--- src/rtl/icache_fetch.sv ---
// Direct-mapped read-only instruction cache between the CPU PC and instruction memory.
// Optional hit/miss statistics counters are enabled with `define ICACHE_STATS_EN.
module icache_fetch #(
    parameter int INDEX_BITS = 3,
    parameter int ADDR_BITS  = 10
) (
    input  logic                 CLK,
    input  logic                 RESET,
    input  logic [31:0]          PC,
    output logic [31:0]          INSTRUCTION,
    output logic                 BUSYWAIT,
    output logic                 MEM_READ,
    output logic [ADDR_BITS-5:0] MEM_ADDRESS,
    input  logic [127:0]         MEM_READDATA,
    input  logic                 MEM_BUSYWAIT,
`ifdef ICACHE_STATS_EN
    output logic [15:0]          HIT_COUNT,
    output logic [15:0]          MISS_COUNT,
`endif
    output logic [1:0]           DBG_STATE
);

    localparam int TAG_BITS = ADDR_BITS - 4 - INDEX_BITS;
    localparam int LINES    = 1 << INDEX_BITS;

    localparam logic [1:0] S_IDLE     = 2'd0;
    localparam logic [1:0] S_MEM_READ = 2'd1;
    localparam logic [1:0] S_UPDATE   = 2'd2;

    logic [1:0]            state_q, state_d;
    logic [LINES-1:0]      valid_q;
    logic [TAG_BITS-1:0]   tag_q  [LINES];
    logic [127:0]          data_q [LINES];
    logic [TAG_BITS-1:0]   miss_tag_q;
    logic [INDEX_BITS-1:0] miss_index_q;
    logic [127:0]          fill_q;
    logic                  first_q;

    logic [1:0]            pc_offset;
    logic [INDEX_BITS-1:0] pc_index;
    logic [TAG_BITS-1:0]   pc_tag;
    logic                  hit;
    logic [127:0]          line_data;
    logic                  unused_pc;

    assign pc_offset = PC[3:2];
    assign pc_index  = PC[3+INDEX_BITS:4];
    assign pc_tag    = PC[ADDR_BITS-1:4+INDEX_BITS];
    assign unused_pc = ^{PC[31:ADDR_BITS], PC[1:0]};

    assign hit       = valid_q[pc_index] && (tag_q[pc_index] == pc_tag);
    assign line_data = data_q[pc_index];

    // Memory handshake: MEM_READ and MEM_ADDRESS stay stable for the whole
    // MEM_READ state; MEM_READDATA is taken at the first edge after the first
    // cycle of the state where MEM_BUSYWAIT is low.
    always_comb begin
        state_d = state_q;
        unique case (state_q)
            S_IDLE:     if (!hit) state_d = S_MEM_READ;
            S_MEM_READ: if (!first_q && !MEM_BUSYWAIT) state_d = S_UPDATE;
            S_UPDATE:   state_d = S_IDLE;
            default:    state_d = S_IDLE;
        endcase
    end

    always_ff @(posedge CLK or negedge RESET) begin
        if (!RESET) begin
            state_q      <= S_IDLE;
            valid_q      <= '0;
            miss_tag_q   <= '0;
            miss_index_q <= '0;
            fill_q       <= '0;
            first_q      <= 1'b0;
        end else begin
            state_q <= state_d;
            if (state_q == S_IDLE && !hit) begin
                miss_tag_q   <= pc_tag;
                miss_index_q <= pc_index;
                first_q      <= 1'b1;
            end
            if (state_q == S_MEM_READ) begin
                first_q <= 1'b0;
                if (state_d == S_UPDATE) fill_q <= MEM_READDATA;
            end
            if (state_q == S_UPDATE) valid_q[miss_index_q] <= 1'b1;
        end
    end

    // Tag and data arrays carry no reset; the valid bits alone gate their use.
    always_ff @(posedge CLK) begin
        if (state_q == S_UPDATE) begin
            tag_q[miss_index_q]  <= miss_tag_q;
            data_q[miss_index_q] <= fill_q;
        end
    end

    assign MEM_READ    = (state_q == S_MEM_READ);
    assign MEM_ADDRESS = MEM_READ ? {miss_tag_q, miss_index_q} : '0;
    assign INSTRUCTION = (state_q == S_IDLE && hit) ? line_data[{pc_offset, 5'd0} +: 32] : 32'h0;
    assign BUSYWAIT    = RESET && ((state_q != S_IDLE) || !hit);
    assign DBG_STATE   = state_q;

`ifdef ICACHE_STATS_EN
    logic [15:0] hit_cnt_q, miss_cnt_q;

    always_ff @(posedge CLK or negedge RESET) begin
        if (!RESET) begin
            hit_cnt_q  <= '0;
            miss_cnt_q <= '0;
        end else if (state_q == S_IDLE) begin
            if (hit && hit_cnt_q != 16'hFFFF) hit_cnt_q <= hit_cnt_q + 16'd1;
            if (!hit && miss_cnt_q != 16'hFFFF) miss_cnt_q <= miss_cnt_q + 16'd1;
        end
    end

    assign HIT_COUNT  = hit_cnt_q;
    assign MISS_COUNT = miss_cnt_q;
`endif

endmodule

--- config.mk ---
export PLATFORM = asap7
export DESIGN_NAME = icache_fetch
export DESIGN_NICKNAME = d
export VERILOG_FILES = /design/src/rtl/icache_fetch.sv
export SDC_FILE = /design/constraint.sdc
export NUM_CORES = 1
export LEC_CHECK = 0
export ABC_CLOCK_PERIOD_IN_PS = 550
export BUFFER_PORTS_ARGS = -buffer_cell BUFx4_ASAP7_75t_R
export CORE_MARGIN = 1
export CORE_UTILIZATION = 62
export CORNER = WC
export DETAILED_ROUTE_END_ITERATION = 8
export PLACE_DENSITY = 0.78
export SYNTH_ARGS = -nofsm -noshare
export SYNTH_HDL_FRONTEND = slang
export SYNTH_SLANG_ARGS = --single-unit
--- constraint.sdc ---
# times in ps, capacitances in fF
create_clock -name CLK -period 550 [get_ports CLK]
set_clock_uncertainty 20 [all_clocks]
set_input_delay 27.5 -clock CLK [delete_from_list [all_inputs] [get_ports CLK]]
set_output_delay 27.5 -clock CLK [all_outputs]
set_load 1 [all_outputs]
* After elaboration in Yosys (flattened, before gate mapping)
Memory sizes are Yosys's and may differ from the RTL's.
Cells that the tools add are included.
** Word-level totals
- Memories :: 2
- RAM bits :: 1048
- Bits in registers :: 145
- Input port bits :: 163
- Output and inout port bits :: 42
- Logic and storage cells :: 44
** Operators by class
- Shift operators :: 1
- Bitwise gates (word level) :: 1
- Order comparisons :: 3
- Muxes and demuxes :: 13
- Equal/unequal tests :: 4
- Reductions and logical operators :: 14
** Memory list
- data_q :: depth 8, width 128, rd ports 1, clocked after memory_dff 0, wr ports 1, line 33 : logic [127:0] data_q [LINES];
- tag_q :: depth 8, width 3, rd ports 1, clocked after memory_dff 0, wr ports 1, line 32 : logic [TAG_BITS-1:0] tag_q [LINES];
** Operators by type and width (count)
- $shiftx 128x8->32 :: 1
- $mux 32 :: 1
- $lt 3x4->1 const B :: 2
- $or 8x8->8 :: 1
- $logic_and 1x1->1 :: 6
- $mux 1 :: 6
- $mux 6 :: 1
- $eq 2x2->1 const B :: 2
- $mux 2 :: 2
- $pmux 2 s2 :: 1
- $reduce_bool 2->1 :: 2
- $bmux 1 s3 :: 1
- $demux 1 s3 :: 1
- $eq 3x3->1 :: 1
- $ge 3x1->1 const B :: 1
- $logic_not 1->1 :: 3
- $eq 2x1->1 const B :: 1
- $logic_not 2->1 :: 1
- $reduce_and 2->1 :: 1
- $logic_or 1x1->1 :: 1

* Depth between registers and ports, before layout
Gate-level depths: netlist of the first run.
- Depth in word-level cells :: 7
- Gate-level depth with buffers :: 11

* Least setup slack after synthesis of the first run
No wires, ideal clock.
- Path kind :: register -> register
- Start point :: register state_q[1], in the netlist DBG_STATE[1]
- End point :: memory data_q[2][107]
- Stages on the path, launching flop included :: 9
- Path buffers :: 4
- Arrival :: 454.6 ps
- Clock period less this slack :: 503.0 ps
- Slack :: 47.0 ps
- Path through :: DFFASRHQNx1 > BUFx2 > INVx1 > AND2x2 > AND4x1 > BUFx2 > BUFx2 > BUFx2 > OA21x2
** On the way
- Longest elaborated chain between the ends :: 3
** Ends and longest elaborated chain
- from (decl) :: line 30 : logic [1:0] state_q, state_d;
- from (signal assigned) :: line 76 : state_q <= state_d;
- $eq 2x2->1 :: line 92 : if (state_q == S_UPDATE) begin
- $mux 1 :: line 92
- $mux 1 (implied by the code) :: line 94 : data_q[miss_index_q] <= fill_q;
- to (decl) :: line 33
No other way between the ends.

* Worst setup path in the final report of the first run
- Start point :: memory tag_q[2][2] (netlist name)
- End point :: output port INSTRUCTION[7]
** On the way
- Longest elaborated chain between the ends :: 5
** Ends and longest elaborated chain
- from (decl) :: line 32
- $mem_v2 8x3
- $eq 3x3->1 :: line 51 : assign hit = valid_q[pc_index] && (tag_q[pc_index] == pc_tag);
- $logic_and 1x1->1 :: line 51
- $logic_and 1x1->1 :: line 100 : assign INSTRUCTION = (state_q == S_IDLE && hit) ? line_data[{pc_offset, 5'd0} +: 32] : 32'h0;
- $mux 32 :: line 100
- to (decl) :: line 10 : output logic [31:0] INSTRUCTION,
No other way between the ends.

==> metrics.md, run 1 <==
| Metric | Value |
|---|---|
| Number of buffers between clock root and the deepest sink | 3 |
| Sequential group share of total power | 54.1% |
| Total congestion overflow | 0 |
| Via-to-Cell Ratio | 8.13 |
| Total Die Area | 0.00148 mm² |
| Final period demand of the worst path | 672 ps |
| Critical Path Sink Type | output port |
| Num CTS Buffers | 68 |
| Leading cell types by count after synthesis | DFFHQNx1_ASAP7_75t_R (1048), NAND2x1_ASAP7_75t_R (783), AOI21x1_ASAP7_75t_R (779), BUFx2_ASAP7_75t_R (594), OA211x2_ASAP7_75t_R (516) |
| Die outline width | 38.5 µm |
| Count of input and output buffers | 180 |
| Clk network pwr share | 18.8% |
| Period utilization | 122% |
| Iter 0 DRT Violations | 1521 |
| Post-synthesis cell type with the largest combined area | DFFHQNx1_ASAP7_75t_R |
| Hold Fails Final Rpt | 0 |
| YS warnings | 1 |
| Setup TNS after final layout | -3816 ps |
| Maximum clock frequency | 1.49 GHz |
| FFs w/ async S/R, synth | 12.2% |
| Top cells by area in the synthesized netlist | DFFHQNx1_ASAP7_75t_R (37%), AOI21x1_ASAP7_75t_R (11%), NAND2x1_ASAP7_75t_R (8.3%) |
| # rows | 134 |
| Total I/O pin count | 205 |
| Worst-case vdd ir drop | 3.77 mV |
| Fraction of the yosys area taken by sequential cells | 43.7% |
| Leak Pwr | 11400 nW |
| Internal power | 5.46 mW |
| Standard cell core area | 0.00132 mm² |
| Top-count cell post-synth | DFFHQNx1_ASAP7_75t_R |
| TritonRoute pass-1 iters | 6 |
| Post-synth top area share | 37.1% |
| Vias in the first global route | 54062 |
| Rel. slew slack | 20.4% |
| Die Height | 38.5 µm |
| P_sw | 2.50 mW |
| Post-route antenna net violation count | 0 |
| Global-route wire length before repair | 30600 µm |
| Number of storage elements in the synthesis netlist | 1193 |
| Vias post-DR | 60476 |
| Post-synthesis to final-layout area growth | 12.3% |
| Synthesized area | 825 µm² |
| Post-synthesis cell count | 6329 |
| Pins Over Slew Limit | 0 |
| Violated checks | setup timing |
| Number of different library cells in the post-synthesis netlist | 31 |
| Initial standard-cell utilization of the core | 62.6% |
| Worst setup SP type | register |
| Number of remaining DRC errors | 0 |
| Unrepaired setup endpoints after global routing | true |
| Clk Latency, worst-skew pair | 148 ps |
| Root buffer cell | BUFx8_ASAP7_75t_R |
| Overall Global Routing Usage | 16.3% |
| Least-Margin Pin Slew | 255 ps |
| Global placer's final weighted congestion | 0.595 |
| Share of layout cells above drive strength 1 | 36.2% |
| Post-Route WL | 20500 µm |
| Core utilization of the finished layout | 70.4% |
| Pwr Density | 8600 mW/mm² |
| Final setup margin | -122 ps |
| Critical Setup Path Class | reg -> out |
| Number of fill cells in the layout | 6546 |
| Net switching share of the total power | 31.4% |
| Worst-path clk slew | 23 ps |
| Overall Power | 7.97 mW |
| Power share of the combinational group | 27.1% |
| Final Setup Violations | 33 |
| Number of clock sinks | 1193 |
| Synth Area per Inst | 0.130 µm² |
| Run status | finished, violations left |
| Max Cap Violations | 0 |
| Placed wire-length estimate | 13100 µm |
| DR WL/cell | 2.76 µm |
| Primary FF master, synth | DFFHQNx1_ASAP7_75t_R |
| Fin nets | 7212 |
| Maximum number of pins on one net before global-route repair | 82 |
| CTS tree | done |
| Data arrival time of the critical path | 624 ps |
| Worst Path Required | 502 ps |
| Worst Path Max Fanout | 7 |
| Ant. Diodes | 0 |
| H-Tree Depth | 3 |
| Type of the most critical hold path | in -> reg |
| Smallest hold slack | 10.8 ps |
-- through the flow --
| stage | area, µm² | worst slack [ps] | instances |
|---|---|---|---|
| after CTS | 925 | -122 | 7434 |
| after global placement | 844 | -7.50 | 6645 |
| after detailed placement | 844 | -8.24 | 6645 |
| after floorplan | 831 | 47.0 | 6473 |
| final | 926 | -122 | 7438 |
| after global routing | 926 | -142 | 7438 |
-- cell type report --
| cell class | instances | area (µm²) | share of cell area, % |
|---|---|---|---|
| Multi-Input combinational cell | 3967 | 395 | 42.6 |
| Sequential cell | 1193 | 361 | 38.9 |
| Timing Repair Buffer | 1170 | 105 | 11.3 |
| Clock buffer | 109 | 26.8 | 2.89 |
| Inverter | 504 | 22.6 | 2.44 |
| Tap cell | 336 | 9.80 | 1.06 |
| Tie cell | 145 | 6.34 | 0.685 |
| Clock inverter | 14 | 1.18 | 0.127 |
-- per-layer routing --
layer,global-route usage [%],up-vias,routed length (µm),share of wire [%]
M1,-,22323,-,-
M6,0,0,8,0.039
M2,39.3,33222,7000,34
M5,2.55,4,450,2.2
M7,0,-,0,0
M4,4.26,354,3030,15
M3,33.5,4573,10100,49
-- power by group through the flow --
stage,Clock (mW),Combinational [mW],Sequential [mW]
after floorplan,0,2.07,3.98
after global placement,0,1.96,4.36
after detailed placement,0,2.00,4.37
after CTS,1.49,2.12,4.30
after global routing,1.56,2.26,4.36
final,1.50,2.16,4.31
-- path summary, 6_finish.rpt --
kind	cells past startpoint	slack, ps	startpoint	endpoint
worst min-delay path	6	11	MEM_READDATA[71]	fill_q[71]$_DFFE_PN0P_
worst max-delay path	10	-122	tag_q[2][2]$_DFFE_PP_	INSTRUCTION[7]
max in group asynchronous	8	359	RESET	fill_q[48]$_DFFE_PN0P_
min in group asynchronous	7	13	RESET	fill_q[99]$_DFFE_PN0P_
worst min register to register	1	56	data_q[5][83]$_DFFE_PP_	data_q[5][83]$_DFFE_PP_
worst max register to register	11	13	tag_q[7][1]$_DFFE_PP_	miss_tag_q[2]$_DFFE_PN0P_
-- critical path, cell delays in order, from the launching register on --
cell	delay (ps)
DFFHQNx1_ASAP7_75t_R	85
NOR2x1_ASAP7_75t_R	21
AO21x1_ASAP7_75t_R	35
AO32x1_ASAP7_75t_R	53
OAI21x1_ASAP7_75t_R	22
AND4x1_ASAP7_75t_R	52
AND4x2_ASAP7_75t_R	60
BUFx12f_ASAP7_75t_R	33
BUFx12f_ASAP7_75t_R	36
AND3x2_ASAP7_75t_R	41
BUFx6f_ASAP7_75t_R	26
-- cell usage in the layout, fill, tap and decap left out, types with 38 or more instances in the layout --
master                      n
OR3x1_ASAP7_75t_R         298
AOI21x1_ASAP7_75t_R       779
BUFx6f_ASAP7_75t_R        153
BUFx2_ASAP7_75t_R         780
OA21x2_ASAP7_75t_R        275
INVx1_ASAP7_75t_R         496
NOR2x1_ASAP7_75t_R        133
BUFx16f_ASAP7_75t_R        62
TIEHIx1_ASAP7_75t_R       145
AND3x1_ASAP7_75t_R        487
AO21x1_ASAP7_75t_R        169
BUFx3_ASAP7_75t_R          65
BUFx4_ASAP7_75t_R         144
DFFHQNx1_ASAP7_75t_R     1048
DFFASRHQNx1_ASAP7_75t_R   145
AND2x2_ASAP7_75t_R        432
NAND2x1_ASAP7_75t_R       783
OA211x2_ASAP7_75t_R       516
OAI21x1_ASAP7_75t_R        38
-- what timing repair did --
action | 4_1_cts | 5_1_grt
setup buffers | 3 | 3
hold buffers | 662 | 1
pin swaps | 7 | 5
hold endpoints to repair | 280 | 1
gates cloned | 1 | 0
endpoints found under the setup margin | 33 | 40
-- logic make-up after synthesis --
family / share of synthesized area [%]
buf+inv: 8.79
other cells: 0.00530
flops: 43.7
simple gates: 23.2
compound gates: 24.3
-- registers in the layout, indices dropped and copies added, names as in the netlist --
signal,cells
data_q,1024
fill_q,128
tag_q,24
valid_q,8
miss_index_q,3
miss_tag_q,3
DBG_STATE,2
first_q,1
Power figures use the tool's default switching activity.
==> run 2, diff against run 1 <==
--- a/config.mk
+++ b/config.mk
@@ -5,13 +5,14 @@
 export SDC_FILE = /design/constraint.sdc
 export NUM_CORES = 1
 export LEC_CHECK = 0
+export ABC_AREA = 1
 export ABC_CLOCK_PERIOD_IN_PS = 550
 export BUFFER_PORTS_ARGS = -buffer_cell BUFx4_ASAP7_75t_R
 export CORE_MARGIN = 1
-export CORE_UTILIZATION = 62
+export CORE_UTILIZATION = 50
 export CORNER = WC
 export DETAILED_ROUTE_END_ITERATION = 8
-export PLACE_DENSITY = 0.78
+export PLACE_DENSITY = 0.65
 export SYNTH_ARGS = -nofsm -noshare
 export SYNTH_HDL_FRONTEND = slang
 export SYNTH_SLANG_ARGS = --single-unit
==> metrics.md, run 2 <==
| Metric | Value |
|---|---|
| Final setup margin | -72.1 ps (+49.4 ps) |
| Cell-by-cell trace of the critical path | NAND2x1 -> AND2x2 -> OAI21x1 -> NAND3x1 -> NAND2x1 -> NAND3x2 -> BUFx12f -> BUFx2 -> NOR3x2 -> BUFx6f |
| Violated checks | setup timing |
| Vias post-DR | 56684 (-6.3%) |
| Least-Margin Pin Slew | 261 ps (+6.42 ps) |
| Worst-path clk slew | 25 ps (+2 ps) |
| Number of fill cells in the layout | 8227 (+26%) |
| Number of clock sinks | 1193 (unchanged) |
| Post-Route WL | 19400 µm (-5.4%) |
| Commonest cells after routing, fill and taps aside | AO21x1_ASAP7_75t_R (1649), DFFHQNx1_ASAP7_75t_R (1048), NOR2x1_ASAP7_75t_R (818) |
| Maximum clock frequency | 1.61 GHz (+7.9%) |
| Critical Path Sink Type | output port |
| Post-synthesis to final-layout area growth | 14.2% |
| Final period demand of the worst path | 622 ps (-49.4 ps) |
| Number of non-filler instances in the completed layout | 7390 (-0.65%) |
| Global placer's final weighted congestion | 0.587 (-1.3%) |
| Root buffer cell | BUFx8_ASAP7_75t_R |
| Area taken by multi-input logic gates | 387 µm² (-1.9%) |
| R2r worst-path depth | 12 (+1) |
| Total I/O pin count | 205 (unchanged) |
| Via-to-Cell Ratio | 7.67 (-5.7%) |
| Number of remaining DRC errors | 0 (unchanged) |
| Hold Fails Final Rpt | 0 (unchanged) |
| Worst r2r dst | miss_index_q[1]$_DFFE_PN0P_ |
| Fraction of the yosys area taken by sequential cells | 45.3% (+1.6 points) |
| Post-synthesis cell type with the largest combined area | DFFHQNx1_ASAP7_75t_R |
| Highest cell delay on the worst timing path | 90 ps (+5 ps) |
| Number of buffers between clock root and the deepest sink | 3 (unchanged) |
| Area used by sequential logic in the layout | 361 µm² (unchanged) |
| Worst Path Max Fanout | 5 (-2) |
| Primary FF master, synth | DFFHQNx1_ASAP7_75t_R |
| Registers with the highest flip-flop counts | data_q: 1024 flops, fill_q: 128 flops, tag_q: 24 flops |
| Initial standard-cell utilization of the core | 50.3% (-12 points) |
| Count of input and output buffers | 180 (unchanged) |
| Startpoint of the most critical register-to-register path | tag_q[4][1]$_DFFE_PP_ |
| CTS tree | done |
| Rel. slew slack | 18.4% (-2.0 points) |
| Die outline width | 41.9 µm (+8.9%) |
| TritonRoute pass-1 iters | 4 (-2) |
| Clk Latency, worst-skew pair | 157 ps (+8 ps) |
| Unrepaired setup endpoints after global routing | true |
| DR WL/cell | 2.63 µm (-4.8%) |
| Synthesized area | 795 µm² (-3.6%) |
| Total congestion overflow | 0 (unchanged) |
| Period utilization | 113% (-9.0 points) |
| Total Die Area | 0.00175 mm² (+19%) |
| Hold path endpoint | DBG_STATE[0]$_DFF_PN0_ |
| Pwr Density | 9240 mW/mm² (+7.4%) |
| Leading cell types by count after synthesis | AO21x1_ASAP7_75t_R (1649), DFFHQNx1_ASAP7_75t_R (1048), NOR2x1_ASAP7_75t_R (818), OA21x2_ASAP7_75t_R (618), NAND2x1_ASAP7_75t_R (579) |
| Leak Pwr | 10600 nW (-7.0%) |
| Post-synth top area share | 38.4% (+1.4 points) |
| Run status | finished, violations left |
| Synth Area per Inst | 0.131 µm² (+0.49%) |
| Total placed cells including tap cells | 6576 (-1.0%) |
| Worst setup SP type | register |
| Maximum number of pins on one net before global-route repair | 74 (-9.8%) |
| Largest reg by FF count | data_q |
| Die Height | 41.9 µm (+8.9%) |
| H-Tree Depth | 3 (unchanged) |
| Number of storage elements in the synthesis netlist | 1193 (unchanged) |
| Overall Global Routing Usage | 13.0% (-3.3 points) |
| Vias in the first global route | 50479 (-6.6%) |
| Top cells by area in the synthesized netlist | DFFHQNx1_ASAP7_75t_R (38%), AO21x1_ASAP7_75t_R (18%), NOR2x1_ASAP7_75t_R (9.0%) |
| Fin nets | 7132 (-1.1%) |
| Ant. Diodes | 0 (unchanged) |
| Worst-case vdd ir drop | 3.36 mV (-11%) |
| Smallest hold slack | 19.9 ps (+9.14 ps) |
| Worst Setup Slack post-DPL | 2.24 ps (+10.5 ps) |
| # rows | 147 (+9.7%) |
| Pins Over Slew Limit | 0 (unchanged) |
| Cells on Worst Hold Path | 8 (+2) |
| Post-route antenna net violation count | 0 (unchanged) |
| Final Setup Violations | 33 (unchanged) |
| Number of different library cells in the post-synthesis netlist | 27 (-13%) |
| Max Cap Violations | 0 (unchanged) |
| Data arrival time of the critical path | 575 ps (-49 ps) |
| FFs w/ async S/R, synth | 12.2% (unchanged) |
| Most common library cell in the layout ignoring fill and taps | AO21x1_ASAP7_75t_R |
| Global-route wire length before repair | 28900 µm (-5.5%) |
| Max FFs per register | 1024 (unchanged) |
| Type of the most critical hold path | in -> reg |
| Top-count cell post-synth | AO21x1_ASAP7_75t_R |
| Worst Path Required | 502 ps (about the same) |
| Minimum setup slack among reg-to-reg paths | 22 ps (+9 ps) |
| Standard cell core area | 0.00158 mm² (+20%) |
| Min-Delay Startpoint | MEM_BUSYWAIT |
| Post-synthesis cell count | 6073 (-4.0%) |
| Iter 0 DRT Violations | 1260 (-17%) |
| YS warnings | 1 (unchanged) |
| Setup TNS after final layout | -2007 ps (+1810 ps) |
| Worst path most repeated cell | NAND2x1_ASAP7_75t_R |
| Placed wire-length estimate | 12700 µm (-2.7%) |
| Share of layout cells above drive strength 1 | 29.7% (-6.5 points) |
| Critical Setup Path Class | reg -> out |
| Num CTS Buffers | 70 (+2.9%) |
| Cell with the largest stage delay on the worst path | DFFHQNx1_ASAP7_75t_R |
| Core utilization of the finished layout | 57.4% (-13 points) |
-- run 2: kinds of logic after synthesis --
logic type | share of synthesized area, %
AOI/OAI and AO/OA | 30.1
xor gates and xnor gates | 0.0202
buffers and inverters | 6.27
DFF | 45.3
other | 0.00550
and+or+nand+nor | 18.3
-- run 2: how the worst max path moves through the flow --
stage / startpoint / endpoint / cells past startpoint
final: tag_q[4][1]$_DFFE_PP_ / INSTRUCTION[5] / 10
after global routing: tag_q[0][2]$_DFFE_PP_ / INSTRUCTION[5] / 10
after CTS: tag_q[6][1]$_DFFE_PP_ / INSTRUCTION[28] / 11
after detailed placement: PC[4] / INSTRUCTION[8] / 12
after global placement: PC[4] / INSTRUCTION[10] / 12
after floorplan: DBG_STATE[0]$_DFF_PN0_ / tag_q[0][0]$_DFFE_PP_ / 7
-- run 2: final cells by class --
class,count,share of cell area (%)
Inverter,228,1.19
Timing Repair Buffer,1174,11.4
Multi-Input combinational cell,4157,42.6
Sequential cell,1193,39.7
Clock buffer,111,3.00
Tie cell,145,0.698
Clock inverter,14,0.255
Tap cell,368,1.18
-- run 2: critical path, delay by kind of cell, from the launching register on --
family          cells  cell delay (ps)
compound gates      1               19
flops               1               90
simple gates        6              191
buf+inv             3              111
-- run 2: repair_timing --
| item | in CTS | in global routing |
|---|---|---|
| pin swaps | 8 | 8 |
| cloned | 2 | 0 |
| setup buffers | 6 | 8 |
| hold endpoints to repair | 282 | 0 |
| hold buffers | 673 | 0 |
| endpoints found under the setup margin | 33 | 33 |
-- run 2: per-stage QoR --
step	total power, mW	cell area (µm²)
6_report	8.39	909
5_1_grt	8.65	909
4_1_cts	8.37	906
3_5_place_dp	6.67	824
3_3_place_gp	6.65	824
2_1_floorplan	6.28	802
-- run 2: report_power, final --
part	total [mW]	switching (mW)	internal [mW]
logic	2.77	1.23	1.54
registers	4.08	0.599	3.48
clock network	1.54	0.723	0.814
total	8.39	2.55	5.83
-- run 2: metal layers --
layer | share of wire [%] | wire, µm | track usage [%]
M2 | 42 | 8180 | 33.9
M3 | 47 | 9100 | 25.6
M4 | 9.5 | 1840 | 2.62
M5 | 1.6 | 304 | 1.56
M6 | 0 | 0 | 0
M7 | 0 | 0 | 0
==> run 3, diff against run 2 <==
--- a/config.mk
+++ b/config.mk
@@ -16,3 +16,4 @@
 export SYNTH_ARGS = -nofsm -noshare
 export SYNTH_HDL_FRONTEND = slang
 export SYNTH_SLANG_ARGS = --single-unit
+export TNS_END_PERCENT = 50
==> metrics.md, run 3 (synthesis gave the netlist of run 2 again) <==
| Metric | Value |
|---|---|
| Number of remaining DRC errors | 0 (unchanged) |
| Data arrival time of the critical path | 572 ps (-3 ps) |
| Initial standard-cell utilization of the core | 50.3% (unchanged) |
| Final period demand of the worst path | 620 ps (-2.54 ps) |
| Setup TNS after final layout | -1976 ps (+31.0 ps) |
| Share of layout cells above drive strength 1 | 29.6% (-0.14 points) |
| Fin nets | 7129 (-0.042%) |
| Worst Path Required | 502 ps (about the same) |
| Maximum clock frequency | 1.61 GHz (+0.41%) |
| Area taken by multi-input logic gates | 386 µm² (-0.27%) |
| Max Cap Violations | 0 (unchanged) |
| Highest cell delay on the worst timing path | 90 ps (about the same) |
| Largest reg by FF count | data_q |
| Global placer's final weighted congestion | 0.587 (unchanged) |
| Maximum number of pins on one net before global-route repair | 74 (unchanged) |
| Worst setup SP type | register |
| Type of the most critical hold path | in -> reg |
| Overall Global Routing Usage | 13.0% (about the same) |
| DR WL/cell | 2.63 µm (about the same) |
| Violated checks | setup timing |
| Least-Margin Pin Slew | 262 ps (+0.513 ps) |
| Registers with the highest flip-flop counts | data_q: 1024 flops, fill_q: 128 flops, tag_q: 24 flops |
| Post-Route WL | 19400 µm (about the same) |
| Most common library cell in the layout ignoring fill and taps | AO21x1_ASAP7_75t_R |
| Critical Setup Path Class | reg -> out |
| Unrepaired setup endpoints after global routing | true |
| Core utilization of the finished layout | 57.3% (-0.095 points) |
| Standard cell core area | 0.00158 mm² (unchanged) |
| Clk Latency, worst-skew pair | 156 ps (about the same) |
| Global-route wire length before repair | 28900 µm (about the same) |
| Worst path most repeated cell | NAND2x1_ASAP7_75t_R |
| Rel. slew slack | 18.2% (-0.16 points) |
| Final Setup Violations | 33 (unchanged) |
| Cell-by-cell trace of the critical path | NAND2x1 -> AND2x2 -> OAI21x1 -> NAND3x1 -> NAND2x1 -> NAND3x2 -> BUFx12f -> BUFx2 -> NOR3x2 -> BUFx6f |
| CTS tree | done |
| Die Height | 41.9 µm (unchanged) |
| Max FFs per register | 1024 (unchanged) |
| Worst Path Max Fanout | 5 (unchanged) |
| M2 layer wirelength in the final routing | 8200 µm (+0.16%) |
| Hold Fails Final Rpt | 0 (unchanged) |
| Post-route antenna net violation count | 0 (unchanged) |
| Pwr Density | 9240 mW/mm² (about the same) |
| Period utilization | 113% (-0.46 points) |
| Via-to-Cell Ratio | 7.68 (+0.10%) |
| # rows | 147 (unchanged) |
| Post-synthesis to final-layout area growth | 14.0% |
| Vias in the first global route | 50474 (-0.0099%) |
| Die outline width | 41.9 µm (unchanged) |
| Cell with the largest stage delay on the worst path | DFFHQNx1_ASAP7_75t_R |
| M3 wire length | 9080 µm (-0.16%) |
| Commonest cells after routing, fill and taps aside | AO21x1_ASAP7_75t_R (1649), DFFHQNx1_ASAP7_75t_R (1048), NOR2x1_ASAP7_75t_R (818) |
| H-Tree Depth | 3 (unchanged) |
| Number of clock sinks | 1193 (unchanged) |
| Total I/O pin count | 205 (unchanged) |
| Vias post-DR | 56720 (+0.064%) |
| Placed wire-length estimate | 12700 µm (unchanged) |
| Critical Path Sink Type | output port |
| Ant. Diodes | 0 (unchanged) |
| Count of input and output buffers | 180 (unchanged) |
| Leak Pwr | 10600 nW (-0.30%) |
| Area used by sequential logic in the layout | 361 µm² (unchanged) |
| Root buffer cell | BUFx8_ASAP7_75t_R |
| Worst-path clk slew | 25 ps (about the same) |
| Number of fill cells in the layout | 8238 (+0.13%) |
| Number of buffers between clock root and the deepest sink | 3 (unchanged) |
| Run status | finished, violations left |
| Worst-case vdd ir drop | 3.38 mV (+0.51%) |
| Num CTS Buffers | 70 (unchanged) |
| Total Die Area | 0.00175 mm² (unchanged) |
| Worst Setup Slack post-DPL | 2.24 ps (unchanged) |
| Total congestion overflow | 0 (unchanged) |
| M4 Wirelength | 1830 µm (-0.54%) |
| Iter 0 DRT Violations | 1235 (-2.0%) |
| Pins Over Slew Limit | 0 (unchanged) |
| Final setup margin | -69.6 ps (+2.54 ps) |
| TritonRoute pass-1 iters | 4 (unchanged) |
-- run 3: area by class of cell --
type                            count  share of cell area, %
Sequential cell                  1193                   39.8
Inverter                          228                   1.19
Timing Repair Buffer             1171                   11.3
Multi-Input combinational cell   4157                   42.6
Tap cell                          368                   1.18
Clock buffer                      111                   3.00
Tie cell                          145                  0.699
Clock inverter                     14                  0.256
-- run 3: final timing paths --
check | slack [ps] | from | cells after the start | to
min in group asynchronous | 23 | RESET | 7 | fill_q[12]$_DFFE_PN0P_
setup reg to reg | 20 | tag_q[4][1]$_DFFE_PP_ | 12 | miss_index_q[1]$_DFFE_PN0P_
max in group asynchronous | 368 | RESET | 7 | fill_q[84]$_DFFE_PN0P_
setup / recovery | -70 | tag_q[4][1]$_DFFE_PP_ | 10 | INSTRUCTION[5]
hold reg to reg | 61 | valid_q[5]$_DFFE_PN0P_ | 1 | valid_q[5]$_DFFE_PN0P_
hold / removal | 20 | MEM_BUSYWAIT | 8 | DBG_STATE[0]$_DFF_PN0_
-- run 3: worst max-delay path, delay by kind of cell (launching register included) --
family | cells | cell delay, ps
simple gates | 6 | 192
buf+inv | 3 | 109
compound gates | 1 | 19
flops | 1 | 90
-- run 3: routing by layer --
layer	global-route usage, %	vias to the layer above	share of wire [%]
M3	25.6	2837	47
M4	2.62	236	9.4
M7	0	-	0
M1	-	21796	-
M5	1.56	0	1.6
M6	0	0	0
M2	33.9	31851	42
-- run 3: power breakdown --
| group | internal [mW] | switching (mW) | total, mW |
|---|---|---|---|
| Clock | 0.814 | 0.723 | 1.54 |
| Combinational | 1.54 | 1.22 | 2.76 |
| Sequential | 3.48 | 0.599 | 4.08 |
| Total | 5.83 | 2.54 | 8.38 |
-- run 3: metrics by stage --
stage | instance area [µm²] | cells | hold WS (ps) | total power, mW
6_report | 907 | 7387 | 19.9 | 8.38
3_5_place_dp | 824 | 6576 | 23.6 | 6.67
2_1_floorplan | 802 | 6217 | -20.7 | 6.28
4_1_cts | 906 | 7382 | 4.08 | 8.37
5_1_grt | 907 | 7387 | 10.1 | 8.64
3_3_place_gp | 824 | 6576 | 22.4 | 6.65
-- run 3: what timing repair did --
action                                  CTS  global route
endpoints found under the setup margin   33            33
hold endpoints to repair                282             0
setup buffers                             6             5
gates cloned                              2             0
pin swaps                                 8            10
hold buffers                            673             0
